<file path="src/rtl/fetch_unit.sv">
// Instruction-fetch stage: owns the PC, issues word requests to instruction memory, feeds F/D.
// Latency: outputs are combinational from state and the memory response; zero-wait memory gives one instruction per cycle.
// Backpressure: stall_F parks an acked word in hold_buf; a redirect while a request is outstanding drains one stale ack.
module fetch_unit #(
   parameter int                    PC_WIDTH    = 11,
   parameter int                    INSTR_WIDTH = 16,
   parameter logic [PC_WIDTH-1:0]   RESET_PC    = '0
) (
   input  logic                     clk,
   input  logic                     reset,
   input  logic                     stall_F,
   input  logic                     redirect_valid,
   input  logic [PC_WIDTH-1:0]      redirect_pc,
   output logic                     imem_req,
   output logic [PC_WIDTH-1:0]      imem_addr,
   input  logic                     imem_ack,
   input  logic [INSTR_WIDTH-1:0]   imem_rdata,
   output logic [INSTR_WIDTH-1:0]   instr_out,
   output logic [PC_WIDTH-1:0]      pc_out,
   output logic                     fetch_valid
);

   typedef enum logic [1:0] {
      S_IDLE,
      S_FETCH,
      S_HOLD,
      S_DRAIN
   } state_t;

   state_t                 state_q, state_d;
   logic [PC_WIDTH-1:0]    pc_q, pc_d;
   logic [INSTR_WIDTH-1:0] hold_buf_q, hold_buf_d;
   logic [PC_WIDTH-1:0]    drain_addr_q, drain_addr_d;
   logic [PC_WIDTH-1:0]    pc_inc;

   assign pc_inc = pc_q + PC_WIDTH'(1);

   // Next-state and output decode; a redirect overrides stall and ack in every state.
   always_comb begin
      state_d      = state_q;
      pc_d         = pc_q;
      hold_buf_d   = hold_buf_q;
      drain_addr_d = drain_addr_q;
      imem_req     = 1'b0;
      imem_addr    = pc_q;
      instr_out    = '0;
      pc_out       = pc_q;
      fetch_valid  = 1'b0;

      case (state_q)
         S_IDLE: begin
            state_d = S_FETCH;
            if (redirect_valid) begin
               pc_d = redirect_pc;
            end
         end

         S_FETCH: begin
            imem_req  = 1'b1;
            imem_addr = pc_q;
            if (redirect_valid) begin
               pc_d = redirect_pc;
               if (!imem_ack) begin
                  // Request still in flight: remember its address so it stays stable until the stale ack.
                  drain_addr_d = pc_q;
                  state_d      = S_DRAIN;
               end
            end else if (imem_ack) begin
               instr_out   = imem_rdata;
               fetch_valid = 1'b1;
               if (stall_F) begin
                  hold_buf_d = imem_rdata;
                  state_d    = S_HOLD;
               end else begin
                  pc_d = pc_inc;
               end
            end
         end

         S_HOLD: begin
            if (redirect_valid) begin
               pc_d    = redirect_pc;
               state_d = S_FETCH;
            end else begin
               instr_out   = hold_buf_q;
               fetch_valid = 1'b1;
               if (!stall_F) begin
                  pc_d    = pc_inc;
                  state_d = S_FETCH;
               end
            end
         end

         S_DRAIN: begin
            imem_req  = 1'b1;
            imem_addr = drain_addr_q;
            if (redirect_valid) begin
               pc_d = redirect_pc;
            end
            if (imem_ack) begin
               state_d = S_FETCH;
            end
         end

         default: begin
            state_d = S_IDLE;
         end
      endcase
   end

   // State registers with asynchronous active-high reset.
   always_ff @(posedge clk or posedge reset) begin
      if (reset) begin
         state_q      <= S_IDLE;
         pc_q         <= RESET_PC;
         hold_buf_q   <= '0;
         drain_addr_q <= RESET_PC;
      end else begin
         state_q      <= state_d;
         pc_q         <= pc_d;
         hold_buf_q   <= hold_buf_d;
         drain_addr_q <= drain_addr_d;
      end
   end

endmodule

</file>
<file path="config.mk">
export PLATFORM = asap7
export DESIGN_NAME = fetch_unit
export DESIGN_NICKNAME = d
export VERILOG_FILES = /design/src/rtl/fetch_unit.sv
export SDC_FILE = /design/constraint.sdc
export NUM_CORES = 1
export LEC_CHECK = 0
export ABC_AREA = 0
export BUFFER_PORTS_ARGS = -buffer_cell BUFx2_ASAP7_75t_R
export CORE_MARGIN = 1
export CORE_UTILIZATION = 59
export CORNER = TC
export DETAILED_ROUTE_END_ITERATION = 8
export PLACE_DENSITY_LB_ADDON = 0.1
export SYNTH_ARGS = -nofsm -noshare
export SYNTH_HDL_FRONTEND = slang
export SYNTH_SLANG_ARGS = --single-unit
</file>
<file path="constraint.sdc">
# times in ps, capacitances in fF
create_clock -name clk -period 515 [get_ports clk]
set_clock_uncertainty 20 [all_clocks]
set_input_delay 103 -clock clk [delete_from_list [all_inputs] [get_ports clk]]
set_output_delay 103 -clock clk [all_outputs]
set_load 5 [all_outputs]
</file>
==> metrics.sh, run 1 <==
GRT_MAX_DEGREE=33
ROUTED_WIRELENGTH_UM=747
IO_BUFFERS=71
SLEW_HEADROOM_PCT=32.7
CLKLATENCYLATEPIN_PS=55
STDCELL_COUNT=425
SYNTH_SEQ_CELLS=40
FLOORPLAN.ROWS=29
FINAL_AREA_UM2=44.5
SYNTH.YOSYS.WARNINGS=1
CORE_FOOTPRINT_UM2=61.7
NETLIST.TOP_CELL.BY_AREA='DFFASRHQNx1'
GLOBALROUTE.TOTALOVERFLOW=0
SHARE_OF_THE_CLOCK_PERIOD_USED_BY_THE_WORST_PATH_AFTER_LAYOUT_PCT=91.1
CP.ARRIVAL_PS=346
CTSRESIZECOUNT=0
TIMING_WORST_SLEW_PIN_VALUE_PS=215
HOLD_START='imem_rdata[3]'
RR_WORST_DEPTH=4
YOSYS.AREA.TOP_TYPE_SHARE_PCT=41.0
POWER.DENSITY_CELL_AREA_nW_PER_UM2=7730
DPL_CELL_AREA_UM2=44.0
STATUS='complete, no violations'
TIMING.HOLD.WORST_ENDPOINT='hold_buf_q[3]'
ROUTE.ANTENNA.REMAINING_NETS=0
NUM_ANTENNA_CELLS=0
SYNTH_AREA_PER_CELL_UM2=0.138
GRT_PASS1_VIAS=2666
DIE-AREA_UM2=98.3
CTS.REPAIR_TIMING.SETUP_BUFFER_COUNT=0
SYNTH_COMMON_CELLS='NAND2x1 (43), OA21x2 (42), DFFASRHQNx1 (40)'
CLK_PIN_SLEW_WORST_PATHS_PS=38
WORST_EP_REQUIRED_TIME_PS=392
CLOCK_POWER_SHARE_PCT=12.4
POST-ROUTE-DRC-COUNT=0
ROUTE.DETAILED.WL_PER_INST_UM=1.76
DIE_HEIGHT_UM=9.92
GLOBALROUTETOTALUTIL_PCT=9.33
GRT_SETUP_UNREPAIRED='no'
LAYOUT-DRIVE-GT1-SHARE_PCT=40.9
GRT_FIRST_PASS_WIRELENGTH_UM=1190
POWER.COMBINATIONAL.FRACTION_PCT=45.6
ASYNCSETRESETFLOPFRACSYNTH_PCT=100
LAYOUT-AREA-OVERHEAD-VS-SYNTH_PCT=20.3
SETUP_VIOL_COUNT_FINAL=0
DRT-VIAS-PER-INSTANCE=6.88
SYNTHESIZED_AREA_UM2=37.0
DIEWIDTH_UM=9.92
FIRST_ITER_VIOLATIONS=85
P_LEAK_nW=29.4
TIMING_MAX_TRANSITION_VIOLATIONS_FINAL=0
FIRSTDRTPASSITERS=4
ACHIEVABLE-FREQUENCY_MHz=2130
GPL.FINAL_WEIGHTED_CONGESTION=0.526
FINAL_PERIOD_MINUS_WORST_SETUP_SLACK_PS=469
YOSYS.CELL_TYPES.COUNT=35
CRITICAL_PATH.REG2REG.STARTPOINT='state_q[0]'
WORST_PATH_MAXIMUM_FANOUT=22
SWITCHINGPOWER_W=0.000141
WORSTSETUPPATHTYPE='reg -> out'
REGTOREGENDPOINT='pc_out[2]'
CLOCK-SINKS=40
SYNTHCELLS=268
TRITONCTS_CLOCK_TREE='built'
MAX_CAP_VIOLATIONS=0
GLOBAL_ROUTE.USAGE.M2_PCT=21.6
FINISH.NET_COUNT=399
TIMING.HOLD.WORST.CLASS='in -> reg'
END_KIND='primary output'
DESIGN_INTERNAL_POWER_W=0.000203
SHARE_OF_THE_YOSYS_CHIP_AREA_BELONGING_TO_REGISTERS_PCT=41.0
LARGEST_VDD_SUPPLY_DROP_uV=2030
CTS-BUFFERS-INSERTED=5
HOLDBUFCOUNTCTS=0
GRT.BUSIEST_LAYER='M2'
SETUP_TNS_PS=0
GRT_USE_M4_PCT=3.06
HTREEDEPTH=2
ROOT_BUFFER_CELL='BUFx2'
REG2REG_SLACK_PS=179
POSTLAYOUTSETUPSLACKWORST_PS=45.9
SYNTH.AREA.TOP_CELLS='DFFASRHQNx1 (41%), OA21x2 (12%), NAND2x1 (10%)'
SYNTH_TOP_FLOP_CELL='DFFASRHQNx1'
IO_PINS=72
WORSTSETUPSTARTPOINTTYPE='flip-flop'
TOTAL_VIA_COUNT_AFTER_DETAILED_ROUTING=2926
GRT_UTIL_M3_PCT=16.9
PWR-SHARE-SEQ_PCT=42.0
CLOCK_PATH_BUFFERS=2
HOLD_PATH_DEPTH=2
STARTING_DENSITY_OF_THE_CORE_PCT=59.9
DP_SLACK_PS=94.8
PROPORTION_OF_TOTAL_POWER_DUE_TO_NET_SWITCHING_PCT=41.1
POST-PLACE-CELLS=418
DP.FINAL_HPWL_UM=542
SYNTHMOSTINSTANTIATEDCELL='NAND2x1'
FINAL-HOLD-VIOLATION-COUNT=0
## per-layer routing
metal	vias up	share of wire (%)	wire length, um
M1	1102	-	-
M2	1558	35	259
M3	214	47	354
M4	52	11	83
M5	0	6.7	50
M6	0	0	0
M7	-	0	0
## power groups by stage
stage          Sequential, W  Combinational, W  Clock (W)
2_1_floorplan       0.000144          0.000130          0
3_3_place_gp        0.000147          0.000155          0
3_5_place_dp        0.000147          0.000157          0
4_1_cts             0.000144          0.000157  0.0000431
5_1_grt             0.000146          0.000164  0.0000454
6_report            0.000144          0.000157  0.0000427
## state kept, by name, summed over array words and instances, names as in the netlist
register      count
drain_addr_q     11
state_q           2
hold_buf_q       16
pc_out           11
## worst max-delay path, stage by stage, from the launching register on
cell	delay, ps
DFFASRHQNx1	101
NOR2x1	96
NAND2x1	33
OA21x2	27
BUFx2	28
## final cells by class
type	count	area, um2
multi-input cells	169	18.4
fillers	359	17.2
flip-flops and latches	40	15.2
repair buffers	73	5.35
tie cells	40	1.75
well taps	58	1.69
inverters	38	1.68
clock buffers	5	0.365
clock inverters	2	0.146
## kinds of logic (layout without fill, tap and decap cells)
family	Yosys count	count (layout)	synth area share (%)
AO/OA/AOI/OAI	98	98	31.5
XOR/XNOR	1	1	0.473
buffers and inverters	58	118	9.22
flip-flops	40	40	41.0
other	1	40	0.118
AND/OR/NAND/NOR	70	70	17.7
## how the worst max path moves through the flow
stage                              start       endpoint  slack, ps  depth (start not counted)
after detailed placement  redirect_valid   instr_out[3]         95                          5
after CTS                     state_q[0]   imem_addr[7]         46                          4
final                         state_q[0]   imem_addr[7]         46                          4
after floorplan           redirect_valid  instr_out[10]        130                          5
after global routing          state_q[0]   imem_addr[1]         30                          4
after global placement    redirect_valid   instr_out[3]         98                          5
## stage by stage
step | power [W] | util [%] | hold WS (ps)
floorplan | 0.000274 | - | 40.8
global placement | 0.000302 | 71.3 | 45.1
detailed placement | 0.000304 | 71.3 | 46.0
CTS | 0.000344 | 72.1 | 43.1
global route | 0.000355 | 72.1 | 40.7
finish | 0.000344 | 72.1 | 44.4
## cell usage in the layout (no fill, tap or decap), types with 4 or more instances in the layout
cell type / instances
AO21x1: 4
BUFx2: 76
AO32x1: 17
OA21x2: 42
OR4x2: 4
DFFASRHQNx1: 40
NAND2x1: 43
TIEHIx1: 40
AO221x2: 7
AO22x2: 6
OAI22x1: 4
INVx1: 37
AOI21x1: 4
OR3x1: 5
OAI21x1: 4
(Power assumes the default switching activity.)
==> run 2, diff against run 1 <==
- CORE_MARGIN: 1 -> 2
- CORE_UTILIZATION: 59 -> 60
- CTS_BUF_LIST: default -> BUFx4_ASAP7_75t_R BUFx8_ASAP7_75t_R
==> run 2 against run 1 <==
  * Worst hold slack improved by 1.6 ps
  * Critical endpoint is now imem_addr[9]
  * Global-route usage shrank 2.1 points
  * Via count up 3.1%
  * Fmax up 0.32%
  * Sequential power hardly changed
  * Die area grew 43%
  * Count of clock-buffer cells in the layout is 1 higher
  * Worst setup slack better by 1.5 ps
==> metrics.sh, run 2 (synthesis results as in run 1) <==
GLOBALROUTETOTALUTIL_PCT=7.19  # was 9.33%
DP.FINAL_HPWL_UM=636  # was 542 um
DETAIL_ROUTE.WIRELENGTH.M2_UM=280  # was 259 um
GRT_SETUP_UNREPAIRED='no'  # unchanged
WL_M3_UM=402  # was 354 um
LAYOUT-DRIVE-GT1-SHARE_PCT=41.0  # was 40.9%
MAX_CAP_VIOLATIONS=0  # unchanged
STATUS='complete, no violations'  # unchanged
WORST_PATH_MAXIMUM_FANOUT=22  # unchanged
CRITICAL_PATH.CELL_CHAIN='NOR2x1, NAND2x1, OA21x2, BUFx2'  # unchanged
MOSTFREQUENTLAYOUTCELL='BUFx2'  # unchanged
POST-PLACE-CELLS=416  # was 418
LARGEST_VDD_SUPPLY_DROP_uV=2010  # was 2030 uV
CLOCK-SINKS=40  # unchanged
ROUTE.ANTENNA.REMAINING_NETS=0  # unchanged
GRT_FIRST_PASS_WIRELENGTH_UM=1330  # was 1190 um
DIE-AREA_UM2=140  # was 98.3 um2
SETUP_TNS_PS=0  # unchanged
FINAL_PERIOD_MINUS_WORST_SETUP_SLACK_PS=468  # was 469 ps
TIMING_MAX_TRANSITION_VIOLATIONS_FINAL=0  # unchanged
STARTING_DENSITY_OF_THE_CORE_PCT=62.9  # was 59.9%
RR_WORST_DEPTH=4  # unchanged
CLOCK_PATH_BUFFERS=2  # unchanged
SEQUENTIAL_CELL_AREA_UM2=15.2  # unchanged
POWER.DENSITY_CELL_AREA_nW_PER_UM2=8010  # was 7730 nW/um2
WORST_EP_REQUIRED_TIME_PS=392  # about the same
POSTLAYOUTSETUPSLACKWORST_PS=47.4  # was 45.9 ps
TRITONCTS_CLOCK_TREE='built'  # unchanged
GPL.FINAL_WEIGHTED_CONGESTION=0.547  # was 0.526
GLOBALROUTE.TOTALOVERFLOW=0  # unchanged
NUM_ANTENNA_CELLS=0  # unchanged
FINISH.NET_COUNT=399  # unchanged
DIEWIDTH_UM=11.9  # was 9.92 um
DP_SLACK_PS=94.2  # was 94.8 ps
HOLDBUFCOUNTCTS=0  # unchanged
HOLD_PATH_DEPTH=1  # was 2
ROUTED_WIRELENGTH_UM=835  # was 747 um
SHARE_OF_THE_CLOCK_PERIOD_USED_BY_THE_WORST_PATH_AFTER_LAYOUT_PCT=90.8  # was 91.1%
MAX_FLOP_REGISTER='hold_buf_q'  # unchanged
LAYOUT.CELLS.MOST_COMMON_LIST='BUFx2 (71), NAND2x1 (43), OA21x2 (42), DFFASRHQNx1 (40), TIEHIx1 (40)'  # was BUFx2 (76), NAND2x1 (43), OA21x2 (42), DFFASRHQNx1 (40), TIEHIx1 (40)
LAYOUT-AREA-OVERHEAD-VS-SYNTH_PCT=21.0  # was 20.3%
DIE_HEIGHT_UM=11.9  # was 9.92 um
LARGEST_REG_FLOPS=16  # unchanged
FINAL-HOLD-VIOLATION-COUNT=0  # unchanged
HTREEDEPTH=2  # unchanged
DRT-VIAS-PER-INSTANCE=7.11  # was 6.88
IO_BUFFERS=71  # unchanged
WORSTSETUPPATHTYPE='reg -> out'  # unchanged
CP.ARRIVAL_PS=345  # was 346 ps
ROOT_BUFFER_CELL='BUFx4'  # was BUFx2
SETUP_VIOL_COUNT_FINAL=0  # unchanged
CTS.REPAIR_TIMING.SETUP_BUFFER_COUNT=0  # unchanged
DELAY_OF_THE_SLOWEST_CRITICAL_PATH_STAGE_PS=99  # was 101 ps
SLEW_HEADROOM_PCT=41.0  # was 32.7%
DESIGN_POWER_TOTAL_W=0.000359  # was 0.000344 W
WORSTSETUPSTARTPOINTTYPE='flip-flop'  # unchanged
P_LEAK_nW=29.8  # was 29.4 nW
CTSRESIZECOUNT=0  # unchanged
TIMING_WORST_SLEW_PIN_VALUE_PS=189  # was 215 ps
WL_M4_UM=112  # was 83 um
ACHIEVABLE-FREQUENCY_MHz=2140  # was 2130 MHz
CLK_PIN_SLEW_WORST_PATHS_PS=23  # was 38 ps
FOOTPRINT_OF_THE_MULTI_INPUT_GATES_UM2=18.4  # unchanged
GRT_PASS1_VIAS=2697  # was 2666
FIRSTDRTPASSITERS=4  # unchanged
END_KIND='primary output'  # unchanged
CLKLATENCYLATEPIN_PS=57  # was 55 ps
FILLER_CELL_COUNT=351  # was 359
STDCELL_COUNT=424  # was 425
POSTLAYOUTCOREUTIL_PCT=76.1  # was 72.1%
ROUTE.DETAILED.WL_PER_INST_UM=1.97  # was 1.76 um
POST-ROUTE-DRC-COUNT=0  # unchanged
TIMING.HOLD.WORST.CLASS='reg -> reg'  # was in -> reg
IO_PINS=72  # unchanged
CORE_FOOTPRINT_UM2=58.8  # was 61.7 um2
CRITPATHSLOWESTCELL='NOR2x1'  # was DFFASRHQNx1
GRT_MAX_DEGREE=33  # unchanged
FLOORPLAN.ROWS=28  # was 29
TOTAL_VIA_COUNT_AFTER_DETAILED_ROUTING=3016  # was 2926
CTS-BUFFERS-INSERTED=5  # unchanged
FIRST_ITER_VIOLATIONS=105  # was 85
-- run 2: per-layer routing --
metal | GRT usage (%) | up-vias | part of all wire (%)
M1 | - | 1103 | -
M3 | 13.9 | 277 | 48
M4 | 2.46 | 51 | 13
M5 | 2.32 | 0 | 4.7
M7 | 0 | - | 0
M6 | 0 | 0 | 0
M2 | 16.5 | 1585 | 34
-- run 2: layout make-up --
cell class                      instances  area share (%)
Tie cell                               40            3.91
Inverter                               38            3.75
Sequential cell                        40            33.9
Multi-Input combinational cell        169            41.1
Clock inverter                          2           0.261
Tap cell                               56            3.65
Timing Repair Buffer                   73            12.0
Clock buffer                            6            1.53
-- run 2: report_power, final --
part	total (W)	leakage, nW	switching, W	internal [W]
Clock	0.0000551	0.938	0.0000301	0.0000251
Sequential	0.000145	7.48	0.0000244	0.000121
Combinational	0.000158	21.4	0.0000875	0.0000706
Total	0.000359	29.8	0.000142	0.000217
-- run 2: path summary, 6_finish.rpt --
path                             from       endpoint  slack, ps
max                        state_q[0]   imem_addr[9]         47
min                         pc_out[3]      pc_out[3]         46
max reg2reg                state_q[0]      pc_out[2]        177
min reg2reg                 pc_out[3]      pc_out[3]         46
max in group asynchronous       reset      pc_out[7]        306
min in group asynchronous       reset  hold_buf_q[3]         61
-- run 2: per-stage QoR --
step	hold WS (ps)	area, um2
2_1_floorplan	40.8	38.7
3_5_place_dp	45.8	43.9
4_1_cts	45.3	44.7
6_report	46.0	44.7
5_1_grt	45.8	44.7
3_3_place_gp	45.4	43.9
-- run 2: worst max-delay path, delay by kind of cell (launching register included) --
family | cells | cell delay (ps)
and+or+nand+nor | 2 | 133
AOI/OAI and AO/OA | 1 | 26
buffers and inverters | 1 | 29
DFF | 1 | 98
==> run 3, diff against run 2 <==
- PLACE_DENSITY: default -> 0.95
- PLACE_DENSITY_LB_ADDON: 0.1 -> default
==> run 3 against run 2 <==
  * Total power up 0.72%
  * Fmax down 1.4%
  * Die area unchanged
  * Critical path type unchanged
  * Wire length down 0.60%
  * Largest power group unchanged
  * Largest cell class unchanged
  * Critical endpoint is now imem_addr[2]
==> metrics.sh, run 3 (synthesis results as in run 1) <==
WORST_EP_REQUIRED_TIME_PS=392  # about the same
LAYOUT-DRIVE-GT1-SHARE_PCT=41.0  # unchanged
SHARE_OF_THE_CLOCK_PERIOD_USED_BY_THE_WORST_PATH_AFTER_LAYOUT_PCT=92.1  # was 90.8%
ROUTE.DETAILED.WL_PER_INST_UM=1.96  # was 1.97 um
CP.ARRIVAL_PS=351  # was 345 ps
TIMING.HOLD.WORST.CLASS='reg -> reg'  # unchanged
LAYOUT-AREA-OVERHEAD-VS-SYNTH_PCT=21.2  # was 21.0%
PROPORTION_OF_TOTAL_POWER_DUE_TO_NET_SWITCHING_PCT=39.1  # was 39.6%
FIRST_ITER_VIOLATIONS=147  # was 105
DPL_CELL_AREA_UM2=43.9  # unchanged
TRITONCTS_CLOCK_TREE='built'  # unchanged
POWER.DENSITY_CELL_AREA_nW_PER_UM2=8060  # was 8010 nW/um2
HOLDBUFCOUNTCTS=0  # unchanged
SETUP_VIOL_COUNT_FINAL=0  # unchanged
GLOBALROUTETOTALUTIL_PCT=7.16  # was 7.19%
DP.FINAL_HPWL_UM=637  # was 636 um
GRT_MAX_DEGREE=33  # unchanged
GLOBALROUTE.TOTALOVERFLOW=0  # unchanged
CLKLATENCYLATEPIN_PS=56  # was 57 ps
GRT_SETUP_UNREPAIRED='no'  # unchanged
LARGEST_VDD_SUPPLY_DROP_uV=1890  # was 2010 uV
STARTING_DENSITY_OF_THE_CORE_PCT=62.9  # unchanged
PWR-SHARE-SEQ_PCT=40.2  # was 40.5%
END_KIND='primary output'  # unchanged
DIE_HEIGHT_UM=11.9  # unchanged
LARGEST_REG_FLOPS=16  # unchanged
SETUP_TNS_PS=0  # unchanged
IO_PINS=72  # unchanged
CORE_FOOTPRINT_UM2=58.8  # unchanged
ACHIEVABLE-FREQUENCY_MHz=2110  # was 2140 MHz
CLOCK-SINKS=40  # unchanged
SWITCHINGPOWER_W=0.000141  # was 0.000142 W
TOTAL_VIA_COUNT_AFTER_DETAILED_ROUTING=3005  # was 3016
DESIGN_INTERNAL_POWER_W=0.000220  # was 0.000217 W
GRT_PASS1_VIAS=2699  # was 2697
MAX_FLOP_REGISTER='hold_buf_q'  # unchanged
LAYOUT.CELLS.MOST_COMMON_LIST='BUFx2 (71), NAND2x1 (43), OA21x2 (42), DFFASRHQNx1 (40), TIEHIx1 (40)'  # unchanged
CTSRESIZECOUNT=0  # unchanged
DRT-VIAS-PER-INSTANCE=7.09  # was 7.11
STATUS='complete, no violations'  # unchanged
CTS.REPAIR_TIMING.SETUP_BUFFER_COUNT=0  # unchanged
TIMING_MAX_TRANSITION_VIOLATIONS_FINAL=0  # unchanged
FIRSTDRTPASSITERS=4  # unchanged
MAX_CAP_VIOLATIONS=0  # unchanged
FINAL_PERIOD_MINUS_WORST_SETUP_SLACK_PS=474  # was 468 ps
DIE-AREA_UM2=140  # unchanged
POST-ROUTE-DRC-COUNT=0  # unchanged
TIMING_WORST_SLEW_PIN_VALUE_PS=196  # was 189 ps
SLEW_HEADROOM_PCT=38.7  # was 41.0%
CLOCK_POWER_SHARE_PCT=16.0  # was 15.4%
MOSTFREQUENTLAYOUTCELL='BUFx2'  # unchanged
IO_BUFFERS=71  # unchanged
DIEWIDTH_UM=11.9  # unchanged
GPL.FINAL_WEIGHTED_CONGESTION=0.588  # was 0.547
WORST_PATH_MAXIMUM_FANOUT=22  # unchanged
ROUTE.ANTENNA.REMAINING_NETS=0  # unchanged
TIMING.HOLD.WS_PS=47.0  # was 46.0 ps
FINAL_AREA_UM2=44.8  # was 44.7 um2
NUM_ANTENNA_CELLS=0  # unchanged
STDCELL_COUNT=424  # unchanged
ROUTED_WIRELENGTH_UM=830  # was 835 um
CTS-BUFFERS-INSERTED=5  # unchanged
HTREEDEPTH=2  # unchanged
POST-PLACE-CELLS=416  # unchanged
P_LEAK_nW=29.9  # was 29.8 nW
FINISH.NET_COUNT=399  # unchanged
GRT_FIRST_PASS_WIRELENGTH_UM=1320  # was 1330 um
ROOT_BUFFER_CELL='BUFx4'  # unchanged
POWER.COMBINATIONAL.FRACTION_PCT=43.8  # was 44.1%
WORSTSETUPSTARTPOINTTYPE='flip-flop'  # unchanged
FINAL-HOLD-VIOLATION-COUNT=0  # unchanged
CLK_PIN_SLEW_WORST_PATHS_PS=23  # about the same
WORSTSETUPPATHTYPE='reg -> out'  # unchanged
FLOORPLAN.ROWS=28  # unchanged
FILLER_CELL_COUNT=301  # was 351
CLOCK_PATH_BUFFERS=2  # unchanged
## run 3: cell count changes in the layout (fill, tap and decap cells not counted), sizes merged
cell	delta
BUF	+1
INV	-1
## run 3: stage by stage
| stage | worst slack, ps | power (W) | utilization [%] |
|---|---|---|---|
| floorplan | 130 | 0.000274 | - |
| global placement | 101 | 0.000303 | 74.8 |
| detailed placement | 94.2 | 0.000306 | 74.8 |
| CTS | 43.6 | 0.000362 | 76.2 |
| global route | 27.0 | 0.000374 | 76.2 |
| finish | 40.9 | 0.000361 | 76.2 |
## run 3: power groups by stage
| stage | sequential [W] | clock [W] | combinational [W] |
|---|---|---|---|
| after floorplan | 0.000144 | 0 | 0.000130 |
| after global placement | 0.000147 | 0 | 0.000156 |
| after detailed placement | 0.000147 | 0 | 0.000158 |
| after CTS | 0.000145 | 0.0000587 | 0.000159 |
| after global routing | 0.000147 | 0.0000614 | 0.000165 |
| final | 0.000145 | 0.0000579 | 0.000158 |
## run 3: worst paths after layout
check | startpoint | cells past startpoint | slack [ps] | endpoint
hold reg to reg | pc_out[3] | 1 | 47 | pc_out[3]
setup / recovery | state_q[0] | 4 | 41 | imem_addr[2]
min in group asynchronous | reset | 2 | 69 | hold_buf_q[7]
hold / removal | pc_out[3] | 1 | 47 | pc_out[3]
max in group asynchronous | reset | 3 | 300 | drain_addr_q[5]
setup reg to reg | state_q[0] | 4 | 179 | pc_out[2]
## run 3: area by class of cell
type                            instances  area [um2]  area share, %
Sequential cell                        40        15.2           33.8
Clock buffer                            7       0.787           1.76
Multi-Input combinational cell        169        18.4           41.0
Timing Repair Buffer                   73        5.35           11.9
Tie cell                               40        1.75           3.90
Inverter                               38        1.68           3.74
Clock inverter                          1      0.0875          0.195
Tap cell                               56        1.63           3.64
## run 3: critical path, cell delays in order, from the launching register on
cell	delay, ps
DFFASRHQNx1	97
NOR2x1	95
NAND2x1	35
OA21x2	27
BUFx2	28
## run 3: layer usage
metal / global-route usage (%) / up-vias / wire (um)
M4: 2.14 / 54 / 102
M2: 15.5 / 1589 / 264
M1: - / 1104 / -
M5: 2.73 / 0 / 47
M3: 14.5 / 258 / 415
M7: 0 / - / 0
M6: 0 / 0 / 0
